The PDK used here is ASAP7 with modified .lib files: the timing, capacitance and power values were changed, while the .lef, .gds and wire RC files are unchanged. All results below are for the modified .lib, and differ from what the original PDK gives.

$ cat config.mk
export PLATFORM = asap7
export DESIGN_NAME = rformat_issue_ctrl
export DESIGN_NICKNAME = d
export VERILOG_FILES = /design/src/rtl/rformat_issue_ctrl.sv
export SDC_FILE = /design/constraint.sdc
export NUM_CORES = 1
export LEC_CHECK = 0
export ABC_CLOCK_PERIOD_IN_PS = 395
export BUFFER_PORTS_ARGS = -buffer_cell BUFx2_ASAP7_75t_R
export CAP_MARGIN = 5
export CORE_MARGIN = 2
export CORE_UTILIZATION = 35
export CORNER = WC
export CTS_CLUSTER_SIZE = 25
export DETAILED_ROUTE_END_ITERATION = 7
export GPL_TIMING_DRIVEN = 1
export PLACE_DENSITY_LB_ADDON = 0.05
export SETUP_SLACK_MARGIN = 2.0
export SYNTH_ARGS = -nofsm -noshare
export SYNTH_HDL_FRONTEND = slang
export SYNTH_SLANG_ARGS = --single-unit
export WC_NLDM_LIB_FILES = /design/modified/asap7sc7p5t_AO_RVT_SS_nldm_211120.lib /design/modified/asap7sc7p5t_INVBUF_RVT_SS_nldm_220122.lib /design/modified/asap7sc7p5t_OA_RVT_SS_nldm_211120.lib /design/modified/asap7sc7p5t_SIMPLE_RVT_SS_nldm_211120.lib /design/modified/asap7sc7p5t_SEQ_RVT_SS_nldm_220123.lib
$ cat constraint.sdc
# times in ps, capacitances in fF
create_clock -name clock -period 395 [get_ports clock]
set_input_delay 19.75 -clock clock [delete_from_list [all_inputs] [get_ports clock]]
set_output_delay 19.75 -clock clock [all_outputs]
set_load 2 [all_outputs]
$ cat src/rtl/rformat_issue_ctrl.sv
// rformat_issue_ctrl
// Sequences LEGv8 R-format instructions through an external register file +
// ALU datapath. Each instruction takes three states: IDLE (accept), EXEC
// (the datapath settles and its result is captured), WB (write-back plus the
// done/illegal pulse). A preload port writes registers directly while IDLE.
//
// Handshake: an instruction transfers on a rising edge where instr_valid and
// instr_ready are both high. instr_ready is combinational and depends only on
// the state, ld_valid and reset, never on instr_valid. A pending preload takes
// priority and holds instr_ready low, so the instruction waits.
//
// All datapath-facing outputs are registered. The FSM state is exposed on
// state_dbg (0 = IDLE, 1 = EXEC, 2 = WB).

module rformat_issue_ctrl #(
    parameter int ADDR_W = 6,
    parameter int DATA_W = 64
) (
    input  logic              clock,
    input  logic              reset,
    // instruction stream
    input  logic              instr_valid,
    output logic              instr_ready,
    input  logic [31:0]       instr,
    // register preload
    input  logic              ld_valid,
    input  logic [ADDR_W-1:0] ld_addr,
    input  logic [DATA_W-1:0] ld_data,
    // datapath read/ALU control
    output logic [ADDR_W-1:0] Read1,
    output logic [ADDR_W-1:0] Read2,
    output logic [10:0]       Opcode_field,
    output logic [1:0]        ALUOp,
    input  logic [DATA_W-1:0] ALU_result,
    input  logic              Zero,
    // datapath write-back
    output logic [ADDR_W-1:0] WriteReg,
    output logic [DATA_W-1:0] WriteData,
    output logic              RegWrite,
    // status
    output logic              done,
    output logic [DATA_W-1:0] res_data,
    output logic              res_zero,
    output logic              illegal,
    output logic [1:0]        state_dbg
);

    typedef enum logic [1:0] {
        S_IDLE = 2'd0,
        S_EXEC = 2'd1,
        S_WB   = 2'd2
    } state_t;

    localparam logic [10:0] OP_ADD = 11'b10001011000;
    localparam logic [10:0] OP_SUB = 11'b11001011000;
    localparam logic [10:0] OP_AND = 11'b10001010000;
    localparam logic [10:0] OP_ORR = 11'b10101010000;
    localparam logic [1:0]  ALUOP_RTYPE = 2'b10;
    localparam logic [4:0]  RD_XZR = 5'd31;

    // Instruction field split
    logic [10:0] f_opcode;
    logic [4:0]  f_rm;
    logic [4:0]  f_rn;
    logic [4:0]  f_rd;
    logic        f_legal;
    logic [5:0]  unused_shamt;

    assign f_opcode     = instr[31:21];
    assign f_rm         = instr[20:16];
    assign unused_shamt = instr[15:10];
    assign f_rn         = instr[9:5];
    assign f_rd         = instr[4:0];

    assign f_legal = (f_opcode == OP_ADD) || (f_opcode == OP_SUB) ||
                     (f_opcode == OP_AND) || (f_opcode == OP_ORR);

    // State and registered outputs
    state_t              state_q, state_d;
    logic [ADDR_W-1:0]   read1_q, read1_d;
    logic [ADDR_W-1:0]   read2_q, read2_d;
    logic [10:0]         opcode_q, opcode_d;
    logic [1:0]          aluop_q, aluop_d;
    logic [ADDR_W-1:0]   write_reg_q, write_reg_d;
    logic [DATA_W-1:0]   write_data_q, write_data_d;
    logic                reg_write_q, reg_write_d;
    logic                done_q, done_d;
    logic [DATA_W-1:0]   res_data_q, res_data_d;
    logic                res_zero_q, res_zero_d;
    logic                illegal_q, illegal_d;
    // In-flight instruction bookkeeping
    logic                legal_q, legal_d;
    logic [4:0]          rd_q, rd_d;

    assign instr_ready = (state_q == S_IDLE) && !ld_valid && !reset;

    // Next-state and next-output logic
    always_comb begin
        state_d      = state_q;
        read1_d      = read1_q;
        read2_d      = read2_q;
        opcode_d     = opcode_q;
        aluop_d      = aluop_q;
        write_reg_d  = write_reg_q;
        write_data_d = write_data_q;
        reg_write_d  = 1'b0;
        done_d       = 1'b0;
        res_data_d   = res_data_q;
        res_zero_d   = res_zero_q;
        illegal_d    = 1'b0;
        legal_d      = legal_q;
        rd_d         = rd_q;

        case (state_q)
            S_IDLE: begin
                if (ld_valid) begin
                    // Preload wins; the write appears on the bus next cycle.
                    reg_write_d  = 1'b1;
                    write_reg_d  = ld_addr;
                    write_data_d = ld_data;
                end else if (instr_valid && instr_ready) begin
                    read1_d  = {{(ADDR_W-5){1'b0}}, f_rn};
                    read2_d  = {{(ADDR_W-5){1'b0}}, f_rm};
                    opcode_d = f_opcode;
                    aluop_d  = ALUOP_RTYPE;
                    legal_d  = f_legal;
                    rd_d     = f_rd;
                    state_d  = S_EXEC;
                end
            end

            S_EXEC: begin
                // Datapath has settled; capture and stage write-back.
                res_data_d = ALU_result;
                res_zero_d = Zero;
                done_d     = 1'b1;
                if (!legal_q) begin
                    illegal_d = 1'b1;
                end else if (rd_q != RD_XZR) begin
                    reg_write_d  = 1'b1;
                    write_reg_d  = {{(ADDR_W-5){1'b0}}, rd_q};
                    write_data_d = ALU_result;
                end
                state_d = S_WB;
            end

            S_WB: begin
                // The write commits on this edge; release the ALU.
                aluop_d = 2'b00;
                state_d = S_IDLE;
            end

            default: begin
                aluop_d = 2'b00;
                state_d = S_IDLE;
            end
        endcase
    end

    // State register with synchronous reset
    always_ff @(posedge clock) begin
        if (reset) begin
            state_q      <= S_IDLE;
            read1_q      <= '0;
            read2_q      <= '0;
            opcode_q     <= '0;
            aluop_q      <= '0;
            write_reg_q  <= '0;
            write_data_q <= '0;
            reg_write_q  <= 1'b0;
            done_q       <= 1'b0;
            res_data_q   <= '0;
            res_zero_q   <= 1'b0;
            illegal_q    <= 1'b0;
            legal_q      <= 1'b0;
            rd_q         <= '0;
        end else begin
            state_q      <= state_d;
            read1_q      <= read1_d;
            read2_q      <= read2_d;
            opcode_q     <= opcode_d;
            aluop_q      <= aluop_d;
            write_reg_q  <= write_reg_d;
            write_data_q <= write_data_d;
            reg_write_q  <= reg_write_d;
            done_q       <= done_d;
            res_data_q   <= res_data_d;
            res_zero_q   <= res_zero_d;
            illegal_q    <= illegal_d;
            legal_q      <= legal_d;
            rd_q         <= rd_d;
        end
    end

    assign Read1        = read1_q;
    assign Read2        = read2_q;
    assign Opcode_field = opcode_q;
    assign ALUOp        = aluop_q;
    assign WriteReg     = write_reg_q;
    assign WriteData    = write_data_q;
    assign RegWrite     = reg_write_q;
    assign done         = done_q;
    assign res_data     = res_data_q;
    assign res_zero     = res_zero_q;
    assign illegal      = illegal_q;
    assign state_dbg    = state_q;

endmodule

$ cat asap7_excerpts/config.mk
# Excerpt of asap7/config.mk
# A value set with ?= is a default, which the design's own settings replace.
export DONT_USE_CELLS          = *x1p*_ASAP7* *xp*_ASAP7*
export DONT_USE_CELLS          += SDF* ICG*
export IO_PLACER_H             ?= M4
export IO_PLACER_V             ?= M5
export MIN_ROUTING_LAYER       ?= M2
export MIN_CLK_ROUTING_LAYER   ?= M4
export MAX_ROUTING_LAYER       ?= M7
$ cat asap7_excerpts/tech.lef
# Excerpt of asap7/lef/asap7_tech_1x_201209.lef
LAYER M2
  TYPE ROUTING ;
  DIRECTION HORIZONTAL ;
  WIDTH 0.018 ;
  PITCH 0.045 0.036 ;
END M2
LAYER M3
  TYPE ROUTING ;
  DIRECTION VERTICAL ;
  PITCH 0.036 ;
  WIDTH 0.018 ;
END M3
LAYER M4
  TYPE ROUTING ;
  DIRECTION HORIZONTAL ;
  PITCH 0.048 ;
  WIDTH 0.024 ;
END M4
LAYER M5
  TYPE ROUTING ;
  DIRECTION VERTICAL ;
  PITCH 0.048 ;
  WIDTH 0.024 ;
END M5
LAYER M6
  TYPE ROUTING ;
  DIRECTION HORIZONTAL ;
  PITCH 0.064 ;
  WIDTH 0.032 ;
END M6
LAYER M7
  TYPE ROUTING ;
  DIRECTION VERTICAL ;
  PITCH 0.064 ;
  WIDTH 0.032 ;
  TYPE ROUTING ;
  DIRECTION VERTICAL ;
END M7
# Excerpt of asap7/lef/asap7sc7p5t_28_R_1x_220121a.lef
SITE asap7sc7p5t
  CLASS CORE ;
  SIZE 0.054 BY 0.270 ;
END asap7sc7p5t
$ cat asap7_excerpts/setRC.tcl
# Excerpt of asap7/setRC.tcl
# Resistance in kohm and capacitance in fF, per um of wire. Final timing uses extracted values instead.
set_layer_rc -layer M2 -resistance 4.62311E-02 -capacitance 1.84542E-01
set_layer_rc -layer M3 -resistance 3.63251E-02 -capacitance 1.53955E-01
set_layer_rc -layer M4 -resistance 2.03083E-02 -capacitance 1.89434E-01
set_layer_rc -layer M5 -resistance 1.93005E-02 -capacitance 1.71593E-01
set_layer_rc -layer M6 -resistance 1.18619E-02 -capacitance 1.76146E-01
set_layer_rc -layer M7 -resistance 1.25311E-02 -capacitance 1.47030E-01
set_wire_rc -signal -resistance 3.23151E-02 -capacitance 1.73323E-01
set_wire_rc -clock -resistance 5.13971E-02 -capacitance 1.44549E-01
$ cat asap7_excerpts/modified/cells.lib
/* modified .lib (not the original values) */
/* An excerpt, not the whole library; the values are the modified ones that the flow read. Cells:
   for some kinds of gate, the type with the most total area after synthesis of the first run. Some
   cells of the worst setup path after synthesis of the first run are included. Some of that path's
   arcs have their delay table, with only the index points near the path's slews and loads. Where
   several tables fit an arc's edges, the slowest sets its delay; tables that set no delay on this
   path are left out. Further tables are examples, with their first few index points only. Units and
   nominal conditions, the same in each file, are given once. Other cells, attributes and tables are
   omitted. */
/* /design/modified/asap7sc7p5t_AO_RVT_SS_nldm_211120.lib (modified) */
library (asap7sc7p5t_AO_RVT_SS_nldm_211120) {
  delay_model : table_lookup;
  capacitive_load_unit (1,ff);
  leakage_power_unit : "1pW";
  time_unit : "1ps";
  voltage_unit : "1V";
  input_threshold_pct_fall : 50;
  input_threshold_pct_rise : 50;
  nom_voltage : 0.63;
  output_threshold_pct_fall : 50;
  output_threshold_pct_rise : 50;
  slew_lower_threshold_pct_fall : 10;
  slew_lower_threshold_pct_rise : 10;
  slew_upper_threshold_pct_fall : 90;
  slew_upper_threshold_pct_rise : 90;
  lu_table_template (delay_template_7x7_x1) {
    variable_1 : input_net_transition;
    variable_2 : total_output_net_capacitance;
  }
  power_lut_template (power_template_7x7_x1) {
    variable_1 : input_transition_time;
    variable_2 : total_output_net_capacitance;
  }
  cell (AO21x1_ASAP7_75t_R) {
    area : 0.08748;
    leakage_power () {
      value : 2935.85;
    }
    pin (Y) {
      direction : output;
      function : "(A1 * A2) + (B)";
      max_capacitance : 46.08;
      timing () {
        related_pin : "A1";
        timing_sense : positive_unate;
        timing_type : combinational;
        cell_rise (delay_template_7x7_x1) {
          index_1 ("5, 10");
          index_2 ("0.72, 1.44");
          values ( \
            "17.9072, 21.7177", \
            "18.8236, 22.6364" \
          );
        }
      }
      internal_power () {
        related_pin : "B";
        when : "(!A1 * !A2)";
        rise_power (power_template_7x7_x1) {
          index_1 ("5, 10");
          index_2 ("0.72, 1.44, 2.88");
          values ( \
            "0.075962, 0.0784539, 0.0803583", \
            "0.0737616, 0.07635, 0.0784343" \
          );
        }
      }
    }
    pin (A1) {
      direction : input;
      capacitance : 0.710018;
      rise_capacitance : 0.710018;
      fall_capacitance : 0.699743;
    }
    pin (A2) {
      direction : input;
      capacitance : 0.728988;
      rise_capacitance : 0.728659;
      fall_capacitance : 0.728988;
    }
    pin (B) {
      direction : input;
      capacitance : 0.730215;
      rise_capacitance : 0.724971;
      fall_capacitance : 0.730215;
    }
  }
}
/* /design/modified/asap7sc7p5t_INVBUF_RVT_SS_nldm_220122.lib (modified) */
library (asap7sc7p5t_INVBUF_RVT_SS_nldm_211120) {
  lu_table_template (delay_template_7x7_x1) {
    variable_1 : input_net_transition;
    variable_2 : total_output_net_capacitance;
  }
  cell (BUFx2_ASAP7_75t_R) {
    area : 0.0729;
    leakage_power () {
      value : 3564.35;
    }
    pin (Y) {
      direction : output;
      function : "A";
      max_capacitance : 92.16;
    }
    pin (A) {
      direction : input;
      capacitance : 0.653385;
      rise_capacitance : 0.653385;
      fall_capacitance : 0.653224;
    }
  }
  cell (BUFx3_ASAP7_75t_R) {
    area : 0.08748;
    pin (Y) {
      direction : output;
      function : "A";
      max_capacitance : 92.16;
      timing () {
        related_pin : "A";
        timing_sense : positive_unate;
        timing_type : combinational;
        cell_fall (delay_template_7x7_x1) {
          index_1 ("5, 10, 20, 40");
          index_2 ("2.88, 5.76, 11.52");
          values ( \
            "20.5773, 24.7117, 31.9896", \
            "21.7675, 25.8849, 33.1794", \
            "24.4377, 28.5652, 35.8657", \
            "29.4944, 33.6375, 40.935" \
          );
        }
      }
    }
    pin (A) {
      direction : input;
      capacitance : 0.758142;
      rise_capacitance : 0.758076;
      fall_capacitance : 0.758142;
    }
  }
  cell (INVx1_ASAP7_75t_R) {
    area : 0.04374;
    leakage_power () {
      value : 1216.31;
    }
    pin (Y) {
      direction : output;
      function : "!A";
      max_capacitance : 46.08;
    }
    pin (A) {
      direction : input;
      capacitance : 0.700307;
      rise_capacitance : 0.700307;
      fall_capacitance : 0.699516;
    }
  }
  cell (INVx2_ASAP7_75t_R) {
    area : 0.05832;
    pin (Y) {
      direction : output;
      function : "!A";
      max_capacitance : 92.16;
      timing () {
        related_pin : "A";
        timing_sense : negative_unate;
        timing_type : combinational;
        cell_fall (delay_template_7x7_x1) {
          index_1 ("20, 40, 80");
          index_2 ("1.44, 2.88, 5.76");
          values ( \
            "8.36154, 11.0853, 15.7154", \
            "11.2776, 15.0695, 20.7967", \
            "15.224, 20.6124, 28.5823" \
          );
        }
      }
    }
    pin (A) {
      direction : input;
      capacitance : 1.34233;
      rise_capacitance : 1.34233;
      fall_capacitance : 1.34026;
    }
  }
}
/* /design/modified/asap7sc7p5t_OA_RVT_SS_nldm_211120.lib (modified) */
library (asap7sc7p5t_OA_RVT_SS_nldm_211120) {
  lu_table_template (delay_template_7x7_x1) {
    variable_1 : input_net_transition;
    variable_2 : total_output_net_capacitance;
  }
  power_lut_template (power_template_7x7_x1) {
    variable_1 : input_transition_time;
    variable_2 : total_output_net_capacitance;
  }
  cell (OA211x2_ASAP7_75t_R) {
    area : 0.11664;
    pin (Y) {
      direction : output;
      function : "(A1 * B * C) + (A2 * B * C)";
      max_capacitance : 92.16;
      timing () {
        related_pin : "B";
        timing_sense : positive_unate;
        timing_type : combinational;
        when : "(A1 * !A2 * C)";
        cell_rise (delay_template_7x7_x1) {
          index_1 ("10, 20, 40");
          index_2 ("1.44, 2.88, 5.76");
          values ( \
            "43.4797, 50.5239, 62.3328", \
            "46.3336, 53.3707, 65.1744", \
            "51.9317, 58.947, 70.7404" \
          );
        }
      }
    }
    pin (A1) {
      direction : input;
      capacitance : 0.443468;
      rise_capacitance : 0.441053;
      fall_capacitance : 0.443468;
    }
    pin (A2) {
      direction : input;
      capacitance : 0.471775;
      rise_capacitance : 0.471775;
      fall_capacitance : 0.471334;
    }
    pin (B) {
      direction : input;
      capacitance : 0.357643;
      rise_capacitance : 0.357643;
      fall_capacitance : 0.352736;
    }
    pin (C) {
      direction : input;
      capacitance : 0.367653;
      rise_capacitance : 0.367653;
      fall_capacitance : 0.360904;
    }
  }
  cell (OA21x2_ASAP7_75t_R) {
    area : 0.10206;
    leakage_power () {
      value : 3818.39;
    }
    pin (Y) {
      direction : output;
      function : "(A1 * B) + (A2 * B)";
      max_capacitance : 92.16;
      internal_power () {
        related_pin : "B";
        when : "(!A1 * A2)";
        rise_power (power_template_7x7_x1) {
          index_1 ("5, 10");
          index_2 ("1.44, 2.88");
          values ( \
            "0.192716, 0.201181", \
            "0.190019, 0.198187" \
          );
        }
      }
    }
    pin (A1) {
      direction : input;
      capacitance : 0.502745;
      rise_capacitance : 0.498164;
      fall_capacitance : 0.502745;
    }
    pin (A2) {
      direction : input;
      capacitance : 0.532066;
      rise_capacitance : 0.532066;
      fall_capacitance : 0.531302;
    }
    pin (B) {
      direction : input;
      capacitance : 0.520976;
      rise_capacitance : 0.520976;
      fall_capacitance : 0.515036;
    }
  }
}
/* /design/modified/asap7sc7p5t_SIMPLE_RVT_SS_nldm_211120.lib (modified) */
library (asap7sc7p5t_SIMPLE_RVT_SS_nldm_211120) {
  lu_table_template (delay_template_7x7_x1) {
    variable_1 : input_net_transition;
    variable_2 : total_output_net_capacitance;
  }
  cell (AND3x1_ASAP7_75t_R) {
    area : 0.08748;
    leakage_power () {
      value : 2623.57;
    }
    pin (Y) {
      direction : output;
      function : "(A * B * C)";
      max_capacitance : 46.08;
      timing () {
        related_pin : "A";
        timing_sense : positive_unate;
        timing_type : combinational;
        cell_rise (delay_template_7x7_x1) {
          index_1 ("5, 10");
          index_2 ("0.72, 1.44, 2.88");
          values ( \
            "22.9777, 27.1577, 34.4094", \
            "23.8451, 28.0004, 35.2728" \
          );
        }
      }
    }
    pin (A) {
      direction : input;
      capacitance : 0.801055;
      rise_capacitance : 0.798687;
      fall_capacitance : 0.801055;
    }
    pin (B) {
      direction : input;
      capacitance : 0.746254;
      rise_capacitance : 0.746254;
      fall_capacitance : 0.732897;
    }
    pin (C) {
      direction : input;
      capacitance : 0.745101;
      rise_capacitance : 0.745101;
      fall_capacitance : 0.729162;
    }
  }
  cell (NAND2x1_ASAP7_75t_R) {
    area : 0.08748;
    leakage_power () {
      value : 1611.44;
    }
    pin (Y) {
      direction : output;
      function : "(!A) + (!B)";
      max_capacitance : 46.08;
      timing () {
        related_pin : "B";
        timing_sense : negative_unate;
        timing_type : combinational;
        cell_rise (delay_template_7x7_x1) {
          index_1 ("10, 20, 40");
          index_2 ("0.72, 1.44, 2.88");
          values ( \
            "9.63316, 13.0502, 19.5704", \
            "12.1081, 15.4006, 21.9882", \
            "15.9428, 20.2775, 27.0635" \
          );
        }
      }
    }
    pin (A) {
      direction : input;
      capacitance : 1.04514;
      rise_capacitance : 1.04514;
      fall_capacitance : 1.00843;
    }
    pin (B) {
      direction : input;
      capacitance : 1.04462;
      rise_capacitance : 1.04452;
      fall_capacitance : 1.04462;
    }
  }
  cell (NOR2x1_ASAP7_75t_R) {
    area : 0.08748;
    leakage_power () {
      value : 1298.43;
    }
    pin (Y) {
      direction : output;
      function : "(!A * !B)";
      max_capacitance : 46.08;
      timing () {
        related_pin : "A";
        timing_sense : negative_unate;
        timing_type : combinational;
        cell_rise (delay_template_7x7_x1) {
          index_1 ("5, 10");
          index_2 ("0.72, 1.44");
          values ( \
            "11.9924, 15.9915", \
            "13.396, 17.4248" \
          );
        }
      }
    }
    pin (A) {
      direction : input;
      capacitance : 1.31629;
      rise_capacitance : 1.27833;
      fall_capacitance : 1.31629;
    }
    pin (B) {
      direction : input;
      capacitance : 1.33792;
      rise_capacitance : 1.33792;
      fall_capacitance : 1.3355;
    }
  }
  cell (OR2x2_ASAP7_75t_R) {
    area : 0.08748;
    leakage_power () {
      value : 3712.22;
    }
    pin (Y) {
      direction : output;
      function : "(A) + (B)";
      max_capacitance : 92.16;
    }
    pin (A) {
      direction : input;
      capacitance : 0.487225;
      rise_capacitance : 0.478582;
      fall_capacitance : 0.487225;
    }
    pin (B) {
      direction : input;
      capacitance : 0.501426;
      rise_capacitance : 0.501426;
      fall_capacitance : 0.500389;
    }
  }
  cell (OR5x1_ASAP7_75t_R) {
    area : 0.11664;
    pin (Y) {
      direction : output;
      function : "(A) + (B) + (C) + (D) + (E)";
      max_capacitance : 46.08;
      timing () {
        related_pin : "B";
        timing_sense : positive_unate;
        timing_type : combinational;
        cell_fall (delay_template_7x7_x1) {
          index_1 ("10, 20, 40, 80");
          index_2 ("0.72, 1.44");
          values ( \
            "66.8934, 74.2291", \
            "68.7288, 76.082", \
            "72.5429, 79.9091", \
            "80.8099, 88.1879" \
          );
        }
      }
    }
    pin (A) {
      direction : input;
      capacitance : 0.49755;
      rise_capacitance : 0.49755;
      fall_capacitance : 0.495405;
    }
    pin (B) {
      direction : input;
      capacitance : 0.447781;
      rise_capacitance : 0.441358;
      fall_capacitance : 0.447781;
    }
    pin (C) {
      direction : input;
      capacitance : 0.44619;
      rise_capacitance : 0.437828;
      fall_capacitance : 0.44619;
    }
    pin (D) {
      direction : input;
      capacitance : 0.447508;
      rise_capacitance : 0.437659;
      fall_capacitance : 0.447508;
    }
    pin (E) {
      direction : input;
      capacitance : 0.48582;
      rise_capacitance : 0.474953;
      fall_capacitance : 0.48582;
    }
  }
  cell (TIELOx1_ASAP7_75t_R) {
    area : 0.04374;
    leakage_power () {
      value : 1.75182;
    }
    pin (L) {
      direction : output;
      function : "0";
    }
  }
}
/* /design/modified/asap7sc7p5t_SEQ_RVT_SS_nldm_220123.lib (modified) */
library (asap7sc7p5t_SEQ_RVT_SS_nldm_220123) {
  lu_table_template (delay_template_7x7) {
    variable_1 : input_net_transition;
    variable_2 : total_output_net_capacitance;
  }
  power_lut_template (passive_power_template_7x1) {
    variable_1 : input_transition_time;
  }
  cell (DFFHQNx1_ASAP7_75t_R) {
    area : 0.2916;
    leakage_power () {
      value : 4533.47;
    }
    pin (QN) {
      direction : output;
      function : "IQN";
      max_capacitance : 46.08;
      timing () {
        related_pin : "CLK";
        timing_sense : non_unate;
        timing_type : rising_edge;
        cell_rise (delay_template_7x7) {
          index_1 ("5, 10, 20");
          index_2 ("2.88, 5.76");
          values ( \
            "73.0184, 90.3296", \
            "74.5007, 91.8088", \
            "77.5106, 94.8256" \
          );
        }
      }
    }
    pin (CLK) {
      direction : input;
      capacitance : 0.589562;
      rise_capacitance : 0.589468;
      fall_capacitance : 0.589562;
      internal_power () {
        when : "(!D * !QN)";
        fall_power (passive_power_template_7x1) {
          index_1 ("5, 10");
          values ( \
            "0.67244, 0.669307" \
          );
        }
      }
    }
    pin (D) {
      direction : input;
      capacitance : 0.692638;
      rise_capacitance : 0.692638;
      fall_capacitance : 0.684627;
    }
    ff (IQN,IQNN) {
      clocked_on : "CLK";
      next_state : "!D";
    }
  }
}
(results with the modified .lib)
Yosys cells after proc, flatten, opt, wreduce, memory -nomap -nowiden
Index checks and enable logic that the tools add are counted.
- equality and inequality tests: 11
- multiplexer cells: 20
- bitwise logic cells: 2
- reductions and logical operators: 15
- operator list (kind ; count):
    64-bit 2-to-1 mux ; 3
    64-bit one-hot mux with 2 select lines ; 1
    11-bit == test, second input constant ; 4
    6-bit 2-to-1 mux ; 3
    6-bit one-hot mux with 2 select lines ; 1
    2-bit 2-to-1 mux ; 4
    2-bit != test, second input constant ; 4
    2-bit one-hot mux with 2 select lines ; 2
    3-bit AND reduction ; 2
    1-bit 2-to-1 mux ; 5
    5-bit != test, second input constant ; 1
    4-bit AND reduction ; 1
    1-bit logical AND ; 3
    1-bit logical OR ; 3
    2-bit by 1-bit == test with 1-bit output, second input constant ; 1
    1-bit logical NOT ; 2
    2-bit logical NOT ; 1
    2-bit by 1-bit != test with 1-bit output, second input constant ; 1
    1-bit inverter ; 2
    1-bit one-hot mux with 2 select lines ; 1
    2-bit AND reduction ; 1
    2-bit nonzero test ; 1
    2-bit OR reduction ; 1
- register bits: 169
- output and inout port bits: 166
- word-level logic and storage cells: 62

Logic depth before layout (Yosys ltp)
Gate-level depths: netlist of the first run.
- depth in word-level cells: 7
- mapped depth: 8
- gate-level depth less buffers: 5

Least setup slack after synthesis of the first run
No wires, ideal clock.
- path type: register -> register
- start: register state_q[0] (netlist: state_dbg[0])
- end: register rd_q[3]
- arrival time: 336.3 ps
- required time: 372.9 ps
- slack: 36.6 ps
- stages on the path, launching flop included: 9
- path buffers: 4
- clock period less this slack: 358.4 ps
- cell sequence: DFFHQNx1 -> INVx2 -> OR5x1 -> BUFx3 -> BUFx6f -> BUFx3 -> NAND2x1 -> OA211x2 -> BUFx2
- longest elaborated chain between the ends: 5
- RTL lines (element ; RTL line ; text):
    start, declared ; 79 ; state_t state_q, state_d;
    start signal, assigned ; 178 ; state_q <= state_d;
    2-bit logical NOT * ; 95, 114 ;
    1-bit logical AND (2 in series) ; 95 ; assign instr_ready = (state_q == S_IDLE) && !ld_valid && !reset;
    1-bit logical AND ; 121 ; end else if (instr_valid && instr_ready) begin
    3-bit AND reduction (no line) * ; - ;
    end signal, assigned ; 191 ; rd_q <= rd_d;
    end, declared ; 93 ; logic [4:0] rd_q, rd_d;
Mark *: on every way between the ends. The rest lies on a longest branch, timed or not.
A chain may end at the register's enable or synchronous reset.

Final worst setup path of the first run
- start: register state_q[1] (netlist: state_dbg[1])
- end: register write_data_q[24] (netlist: WriteData[24])
- longest elaborated chain between the ends: 3
- elaborated cells on any way between the ends: 8
- RTL lines (element ; RTL line ; text):
    2-bit by 1-bit == test with 1-bit output / 2-bit logical NOT (equally long branches) ; 114 ; case (state_q)
    2-bit != test (no line) / 2-bit nonzero test (equally long branches) ; - ;
    4-bit AND reduction (no line) ; - ;
    end signal, assigned ; 184 ; write_data_q <= write_data_d;
    end, declared ; 85 ; logic [DATA_W-1:0] write_data_q, write_data_d;
Parallel ways exist; a longest one is shown, timed or not.

The excerpt's cells in the synthesized netlist of the first run
- instances and area (cell ; count ; area (µm²)):
    DFFHQNx1 ; 168 ; 48.989
    OA21x2 ; 128 ; 13.064
    AO21x1 ; 131 ; 11.460
    INVx1 ; 170 ; 7.436
    NAND2x1 ; 82 ; 7.173
    BUFx2 ; 96 ; 6.998
    AND3x1 ; 67 ; 5.861
    OA211x2 ; 33 ; 3.849
    OR2x2 ; 10 ; 0.875
    BUFx3 ; 8 ; 0.700
    OR5x1 ; 2 ; 0.233
    NOR2x1 ; 2 ; 0.175
    INVx2 ; 1 ; 0.058
    TIELOx1 ; 1 ; 0.044
    types not in the excerpt (9) ; 92 ; 8.938
    total ; 991 ; 115.853

Slew, load and delay along the worst setup path after synthesis of the first run
No wires, ideal clock.
- path type: register -> register
- launch clock arrival: 0.0 ps
- arcs (cell ; arc ; transitions ; input slew (ps) ; fanout ; load (fF) ; arc delay (ps) ; arrival at the output (ps)):
    DFFHQNx1 ; CLK to QN ; rise to rise ; 0.0 ; 5 ; 4.58 ; 81.8 ; 81.8
    INVx2 ; A to Y ; rise to fall ; 66.8 ; 8 ; 5.49 ; 25.3 ; 107.1
    OR5x1 ; B to Y ; fall to fall ; 27.5 ; 1 ; 0.76 ; 70.6 ; 177.7
    BUFx3 ; A to Y ; fall to fall ; 27.7 ; 9 ; 5.64 ; 30.3 ; 208.0
    BUFx6f ; A to Y ; fall to fall ; 19.1 ; 10 ; 8.24 ; 25.0 ; 233.1
    BUFx3 ; A to Y ; fall to fall ; 15.4 ; 10 ; 8.73 ; 31.1 ; 264.2
    NAND2x1 ; B to Y ; fall to rise ; 26.2 ; 1 ; 0.36 ; 11.5 ; 275.6
    OA211x2 ; B to Y ; rise to rise ; 15.5 ; 1 ; 0.65 ; 41.2 ; 316.9
    BUFx2 ; A to Y ; rise to rise ; 18.5 ; 1 ; 0.69 ; 19.4 ; 336.3
- arrival time: 336.3 ps
- required time: 372.9 ps
- slack: 36.6 ps

(results with the modified .lib)
==> flow_summary.toml, run 1 <==
[clock_network]
path_clk_slew_ps = 21
h-tree-depth = 4
cts_tree = "done"
clk_path_buf_depth = 2
cts_setup_buffers = 0
cts_buffers = 17
cts_sinks = 168
cts-root-buf = "BUFx4"
clk_latency_ps = 100

[sta]
finClkSkew_ps = 8.10
fmax_mhz = 2540
tightest_slew_ps = 231
hold_ws_ps = 7.03
rsz0062_at_grt = "false"
finalSetupViolCount = 0
maxSlewViolCount = 0
fin_setup_tns_ps = 0
max_slew_margin = 0.278
period_share = 0.996
min_period_ps = 393
hold_viol = 0

[placement]
port_buffers = 327
dpl.hpwl_um = 2580
placed_area_um2 = 138
place_inst = 1367
gp_congestion = 0.558

[job]
maxCapViolCount = 0

[synth]
yosys_warnings = 1
ys_seq_elements = 168
syn_area_um2 = 116
synthArstFlopShare = 0
yosysSeqAreaShare = 0.423
synthFlopType = "DFFHQNx1"
syn_area_per_cell_um2 = 0.117
yosys.cell_count.top_type = "INVx1"
synth.area.top_cells = "DFFHQNx1 (42%), OA21x2 (11%), AO21x1 (9.9%)"
yosys-top-cells-count = "INVx1 (170), DFFHQNx1 (168), AO21x1 (131)"
synthCells = 991
synth_cell_types = 23
synth_top_area_frac = 0.423
synth_top_area_cell = "DFFHQNx1"

[hold_path]
hold_depth = 5
hp-class = "primary input to flop"

[route]
drtIter0Drc = 145
drc = 0
first_pass_iters = 4
wl_per_cell_um = 2.18
wl_um = 3790
vias = 10700
ant_nets = 0
routed_via_density = 6.14

[layout]
drive_gt1_frac = 0.597
nNetsFinal = 1760
fin_area_um2 = 169
final_cells = 1734
area_growth_pct = 45.5
antenna_cells = 0

[die]
boundaryPins = 337
die_area_um2 = 493
fp.dieW_um = 22.2
initial_utilization = 0.359
core.rowCount = 66
core-area_um2 = 322
die_h_um = 22.2

[critical_path]
crit_family = "buffers and inverters"
crit_path_cell_trace = "BUFx6f, NAND2x2, BUFx24, AO21x1, BUFx2, OA21x2"
worstPathRequired_ps = 475
arrival_ps = 473
cp-end-kind = "flop"
start_kind = "flop"
cpPeakStageDelay_ps = 96
slowest_stage = "DFFHQNx3"
crit_cells = 6
critical_path_peak_fanout = 101
path_class = "flop to flop"
path_buf_inv = 3
r2r_cells = 6

[power]
pwr-share-comb = 0.193
power_density_mw_per_mm2 = 7710
pwr-share-seq = 0.504
ir_worst_vdd_uv = 2810
cell_internal_pwr_mw = 0.969
switchingPower_mw = 0.326
p_leak_nw = 3920
switching_share = 0.251
clkPwrFrac = 0.304

[global_route]
grt_first_pass_wirelength_um = 5440
grt_max_degree = 102
grt_pass1_vias = 9680
gr-total-overflow = 0
track_usage = 0.0890

[status]
status = "complete, no violations"
[timing repair]
action / in CTS / in global routing
gates resized for setup: 0 / 2
endpoints found under the setup margin: 1 / 20
hold buffers: 281 / 55
endpoints found under the hold margin: 164 / 36
[cell type report]
| class | count | area [um^2] |
|---|---|---|
| fillers | 1787 | 154 |
| multi-input cells | 545 | 51.4 |
| repair buffers | 683 | 50.9 |
| flip-flops and latches | 168 | 49.0 |
| inverters | 171 | 7.52 |
| clock buffers | 20 | 4.68 |
| well taps | 132 | 3.85 |
| clock inverters | 12 | 1.11 |
| tie cells | 3 | 0.131 |
[kinds of logic (layout without fill, tap and decap cells)]
logic type	Yosys count	in the layout	synth area share
other	1	3	0.000378
AND/OR/NAND/NOR	242	242	0.185
AO/OA/AOI/OAI	303	303	0.258
buffers and inverters	277	886	0.134
flip-flops	168	168	0.423
[worst reg2reg max path, stage delays in order, from the launching register on]
cell      delay [ps]
DFFHQNx3          96
BUFx6f            48
NAND2x2           32
BUFx24            35
AO21x1           114
BUFx2             19
OA21x2            30
[flip-flops by register name, summed over array words and instances (netlist names)]
name,flops
res_zero,1
state_dbg,2
Read2,5
Opcode_field,11
done,1
ALUOp,1
RegWrite,1
res_data,64
illegal,1
WriteReg,6
legal_q,1
rd_q,5
WriteData,64
Read1,5
[metrics by stage]
step	worst slack (ps)	utilization	total power [mW]
after global routing	3.19	0.523	1.33
final	1.69	0.523	1.30
after detailed placement	39.5	0.429	0.879
after floorplan	36.6	-	0.821
after global placement	41.9	0.429	0.879
after CTS	13.2	0.510	1.30
[layout by cell type (no fill, tap or decap), drive strengths merged, types with 5 or more instances in the layout]
master,n
NAND2,82
AOI211,5
OR2,10
AO21,131
OR3,6
INV,183
AND3,67
OA21,128
OA211,33
OAI21,5
DFFHQN,168
BUF,703
AND2,66
[routing by layer]
metal | track usage | share of wire | wire [um]
M6 | 0 | 0 | 0
M2 | 0.187 | 0.38 | 1440
M4 | 0.0458 | 0.11 | 424
M7 | 0 | 0 | 0
M5 | 0.0401 | 0.070 | 266
M3 | 0.166 | 0.44 | 1650
[power groups by stage]
stage / logic, mW / registers, mW / clock network [mW]
final: 0.250 / 0.654 / 0.395
after global routing: 0.263 / 0.655 / 0.414
after CTS: 0.244 / 0.655 / 0.400
after detailed placement: 0.207 / 0.672 / 0
after global placement: 0.208 / 0.672 / 0
after floorplan: 0.150 / 0.670 / 0
[final timing paths]
path	startpoint	end	slack [ps]
worst max-delay path	state_dbg[1]	WriteData[24]	2
worst min-delay path	instr[25]	Opcode_field[4]	7
worst max register to register	state_dbg[1]	WriteData[24]	2
worst min register to register	legal_q	illegal	79
No activity file was read; power rests on OpenSTA's default activity.
==> inputs of run 2 (changes only) <==
- PLACE_DENSITY: not set -> 0.7
- PLACE_DENSITY_LB_ADDON: 0.05 -> not set
- RECOVER_POWER: not set -> 25
(results with the modified .lib)
==> run 2 against run 1 <==
Net effect:
- critical path depth unchanged
- first-iteration DRC count increased by 61%
- sequential power about the same
- non-clock buffer count decreased by 5
- worst hold slack got worse by 1.2 ps
- utilization decreased by 0.24 points
- largest power group unchanged
==> flow_summary.toml, run 2 (synthesis gave the netlist of run 1 again) <==
[status]
status = "complete, no violations"

[critical_path]
path_buf_inv = 2
r2r_setup_slack_ps = 24
arrival_ps = 451
r2r_start = "rd_q[3]"
worstPathRequired_ps = 475
cpPeakStageDelay_ps = 85
crit_family = "simple AND/OR/NAND/NOR gates"
critical_path_peak_fanout = 70
timing.rr.end = "WriteReg[1]"
cp-end-kind = "flop"
slowest_stage = "OR5x1"
start_kind = "flop"
path_class = "flop to flop"
crit_cells = 6
r2r_cells = 6
crit_path_cell_trace = "OR5x1, AND4x1, BUFx6f, OA211x2, AOI211x1, BUFx2"

[clock_network]
cts_tree = "done"
cts_buffers = 17
clk_latency_ps = 99
clk_path_buf_depth = 2
cts-root-buf = "BUFx4"
h-tree-depth = 4
path_clk_slew_ps = 21
cts_sinks = 168

[die]
initial_utilization = 0.359
die_area_um2 = 493
die_h_um = 22.2
boundaryPins = 337
core.rowCount = 66
fp.dieW_um = 22.2
core-area_um2 = 322

[layout]
area_growth_pct = 44.8
seqCellArea_um2 = 49.0
fill_cells = 1462
multiInputGateArea_um2 = 51.3
antenna_cells = 0
drive_gt1_frac = 0.595
nNetsFinal = 1755
final_cell_mix = "BUFx2 (665), INVx1 (169), DFFHQNx1 (167), AO21x1 (131), OA21x2 (128)"
final_cells = 1729
final_common_cell = "BUFx2"

[sta]
finClkSkew_ps = 7.26
finalSetupViolCount = 0
period_share = 0.939
fmax_mhz = 2700
rsz0062_at_grt = "false"
max_slew_margin = 0.408
fin_setup_tns_ps = 0
maxSlewViolCount = 0
min_period_ps = 371
timing.final.ws_setup_ps = 24.1
hold_viol = 0
tightest_slew_ps = 189

[route]
routed_via_density = 6.39
wl_per_cell_um = 2.19
drc = 0
ant_nets = 0
drtIter0Drc = 233
vias = 11000
first_pass_iters = 4
wl_um = 3790

[placement]
dpl.hpwl_um = 2450
dp_slack_ps = 39.7
place_inst = 1368
port_buffers = 327
gp_congestion = 0.569

[global_route]
grt_first_pass_wirelength_um = 5490
grt_pass1_vias = 10100
grt_max_degree = 81
gr-total-overflow = 0
track_usage = 0.0883

[power]
power_density_mw_per_mm2 = 7540
ir_worst_vdd_uv = 2960
p_leak_nw = 3860

[hold_path]
hold_depth = 5
hp-class = "primary input to flop"
hp-start = "reset"
min_to = "WriteReg[3]"

[job]
maxCapViolCount = 0
run 2: cell types whose count changed in the layout (fill, tap and decap cells not counted):
cell,previous run,this run
BUFx2,668,665
BUFx4f,0,3
INVx4,6,3
BUFx24,4,2
BUFx6f,4,6
INVx5,5,3
BUFx3,6,5
BUFx5,2,1
CKINVDCx5p33,0,1
INVx3,2,3
NAND2x1,81,82
NAND2x2,1,0
run 2: what timing repair did:
item                       in CTS  in global routing
setup endpoints to repair       0                 31
gates resized for setup         0                  0
setup buffers                   0                  0
hold endpoints to repair      164                 31
hold buffers                  281                 48
run 2: metal layers:
metal	GRT usage	wire (um)	vias up
M1	-	-	4324
M2	0.175	1270	5594
M3	0.172	1720	895
M4	0.0497	536	228
M5	0.0366	262	2
M6	0	0	0
M7	0	0	-
run 2: area by class of cell:
cell class                 count  share of cell area
inverter                     171              0.0448
multi-input combinational    545               0.306
tap                          132              0.0229
clock buffer                  23              0.0256
tie                            3            0.000782
timing repair buffer         678               0.302
clock inverter                 9             0.00617
sequential                   168               0.292
run 2: through the flow:
stage	area (um^2)	power (mW)	util	hold WS, ps
5_1_grt	168	1.30	0.521	1.03
2_1_floorplan	116	0.821	-	26.6
3_5_place_dp	138	0.878	0.430	47.6
6_report	168	1.27	0.521	5.84
3_3_place_gp	138	0.878	0.430	46.8
4_1_cts	164	1.26	0.510	-23.0
run 2: where the power goes:
part / internal (mW) / switching (mW) / total [mW]
Clock: 0.167 / 0.193 / 0.359
Combinational: 0.137 / 0.112 / 0.252
Sequential: 0.639 / 0.0150 / 0.655
run 2: worst min-delay path, delay by kind of cell:
kind,cells,cell delay [ps]
AOI/OAI and AO/OA,1,16
buffers and inverters,4,84
run 2: worst max path at each step:
stage / start / slack [ps] / to
finish: rd_q[3] / 24 / WriteReg[1]
global route: rd_q[3] / 11 / WriteReg[1]
CTS: rd_q[3] / 22 / WriteReg[1]
detailed placement: state_dbg[1] / 40 / WriteData[16]
global placement: state_dbg[1] / 42 / WriteData[14]
floorplan: state_dbg[0] / 37 / rd_q[3]
==> inputs of run 3 (changes only) <==
--- a/config.mk
+++ b/config.mk
@@ -6,4 +6,5 @@
 export NUM_CORES = 1
 export LEC_CHECK = 0
+export ABC_AREA = 1
 export ABC_CLOCK_PERIOD_IN_PS = 395
 export BUFFER_PORTS_ARGS = -buffer_cell BUFx2_ASAP7_75t_R
@@ -15,5 +16,5 @@
 export DETAILED_ROUTE_END_ITERATION = 7
 export GPL_TIMING_DRIVEN = 1
-export PLACE_DENSITY = 0.7
+export PLACE_DENSITY = 0.62
 export RECOVER_POWER = 25
 export SETUP_SLACK_MARGIN = 2.0
==> constraint.sdc (replaced) <==
# times in ps, capacitances in fF
create_clock -name clock -period 395 [get_ports clock]
set_input_delay 79 -clock clock [delete_from_list [all_inputs] [get_ports clock]]
set_output_delay 79 -clock clock [all_outputs]
set_load 2 [all_outputs]
(results with the modified .lib)
==> run 3 against run 2 <==
Net effect:
- the flow now finishes with violations (slew limit)
- synthesized cell count is 6.3% higher
- clock power is 5.6% higher
- via count is 18% lower
- register-to-register slack hardly changed
- worst hold slack better by 5.5 ps
- final cell count is 12% lower
- clock-buffer cell count is 1 higher
- largest power group unchanged
==> flow_summary.toml, run 3 <==
[status]
status = "finished with violations"
violations = "slew limit"

[critical_path]
crit_path_start = "state_dbg[1]"
timing.rr.end = "WriteData[25]"
start_kind = "flop"
crit_path_end = "instr_ready"
r2r_start = "state_dbg[0]"
r2r_setup_slack_ps = 23
path_class = "flop to output pin"
r2r_cells = 7
critical_path_peak_fanout = 6
worstPathRequired_ps = 316
arrival_ps = 299
cp-end-kind = "output pin"

[synth]
yosys-top-cells-count = "NAND2x1 (256), INVx1 (235), DFFHQNx1 (168)"
ys_seq_elements = 168
synth.area.top_cells = "DFFHQNx1 (41%), NAND2x1 (19%), AOI21x1 (8.8%)"
yosysSeqAreaShare = 0.408
synthFlopType = "DFFHQNx1"
synth_top_area_frac = 0.408
synth_cell_types = 21
synthArstFlopShare = 0
synthCells = 1053
yosys.cell_count.top_type = "NAND2x1"
syn_area_per_cell_um2 = 0.114
yosys_warnings = 1
syn_area_um2 = 120
synth_top_area_cell = "DFFHQNx1"

[global_route]
grt_pass1_vias = 8601
track_usage = 0.0794
grt_max_degree = 91
gr-total-overflow = 0
grt_first_pass_wirelength_um = 4980

[placement]
port_buffers = 327
gp_congestion = 0.565
dpl.hpwl_um = 2490

[layout]
drive_gt1_frac = 0.386
final_util = 0.449
fill_cells = 1854
final_common_cell = "BUFx2"
antenna_cells = 0
seqCellArea_um2 = 49.0
nNetsFinal = 1545
final_cell_mix = "BUFx2 (351), NAND2x1 (256), INVx1 (236), DFFHQNx1 (168), AOI21x1 (91)"
area_growth_pct = 26.8
multiInputGateArea_um2 = 55.0

[clock_network]
clk_path_buf_depth = 2
cts_tree = "done"
path_clk_slew_ps = 21
h-tree-depth = 4
cts_sinks = 168
cts_buffers = 17
cts-root-buf = "BUFx4"
clk_latency_ps = 100

[route]
wl_um = 3380
ant_nets = 0
vias = 9049
first_pass_iters = 4
drc = 0
drtIter0Drc = 119
wl_per_cell_um = 2.22
routed_via_density = 5.94

[sta]
rsz0062_at_grt = "false"
tightest_slew_ps = 367
finClkSkew_ps = 8.09
finalSetupViolCount = 0
fmax_mhz = 2650
fin_setup_tns_ps = 0
min_period_ps = 378
hold_viol = 0
maxSlewViolCount = 78
period_share = 0.957
max_slew_margin = -0.147

[power]
power_mw = 1.21
power_density_mw_per_mm2 = 7930
ir_worst_vdd_uv = 3000
p_leak_nw = 3420

[die]
initial_utilization = 0.354
die_area_um2 = 507
fp.dieW_um = 22.5
die_h_um = 22.5
core-area_um2 = 339
boundaryPins = 337
core.rowCount = 68

[hold_path]
hold_depth = 4
hp-class = "primary input to flop"
hp-start = "instr[30]"

[job]
maxCapViolCount = 0
==> run 3: cell count changes after synthesis, sizes merged, moves of 5 or more <==
cell    before  now
OA211       33    0
AOI211       5    0
BUF        106   63
OR3          6    0
OAI21        5    0
AO21       131   73
OR2         10    0
AND3        67   13
AOI21        0   91
NAND2       82  260
INV        171  239
OA21       128   67
==> run 3: worst min-delay path by stage <==
stage / slack (ps) / endpoint
floorplan: 67 / illegal
global placement: 68 / illegal
detailed placement: 69 / illegal
CTS: 0.5 / Opcode_field[6]
global route: 4 / ALUOp[1]
finish: 11 / Opcode_field[9]
==> run 3: area by class of cell <==
type / instances / area share
clock buffer: 24 / 0.0311
clock inverter: 8 / 0.00765
inverter: 239 / 0.0690
multi-input combinational: 582 / 0.361
sequential: 168 / 0.321
tap: 136 / 0.0260
tie: 3 / 0.000861
timing repair buffer: 363 / 0.183
==> run 3: logic make-up (layout without fill, tap and decap cells) <==
| group | Yosys count | after routing | share of synthesized area |
|---|---|---|---|
| AOI/OAI and AO/OA | 232 | 232 | 0.199 |
| buffers and inverters | 302 | 634 | 0.134 |
| and+or+nand+nor | 350 | 350 | 0.258 |
| DFF | 168 | 168 | 0.408 |
| other | 1 | 3 | 0.000364 |
==> run 3: metal layers <==
layer / GRT usage / wire length [um] / up-vias
M7: 0 / 0 / -
M6: 0 / 0 / 0
M5: 0.0373 / 255 / 0
M4: 0.0684 / 555 / 187
M3: 0.131 / 1300 / 538
M2: 0.159 / 1270 / 4563
M1: - / - / 3761
==> run 3: through the flow <==
| stage | setup slack, ps | instance area, um^2 | instances | hold slack, ps |
|---|---|---|---|---|
| 4_1_cts | 2.78 | 152 | 1517 | 0.484 |
| 6_report | 17.0 | 152 | 1523 | 11.3 |
| 3_3_place_gp | 57.2 | 145 | 1469 | 68.0 |
| 2_1_floorplan | 105 | 120 | 1055 | 66.6 |
| 5_1_grt | 2.83 | 152 | 1523 | 4.09 |
| 3_5_place_dp | 57.7 | 145 | 1469 | 68.9 |
==> run 3: power by group <==
group / internal (mW) / leakage, nW / switching, mW
sequential: 0.631 / 638 / 0.00642
clock: 0.183 / 204 / 0.195
combinational: 0.0799 / 2580 / 0.109
==> run 3: repair_timing <==
item                                    CTS  global route
setup buffers                             1             0
hold endpoints to repair                 15             5
gates resized for setup                   1             2
endpoints found under the setup margin    1             1
hold buffers                             15             5
==> run 3: critical path, cell delays in order (launching register included) <==
cell	delay [ps]
DFFHQNx1	70
BUFx3	29
AND4x2	45
BUFx3	28
BUFx2	25
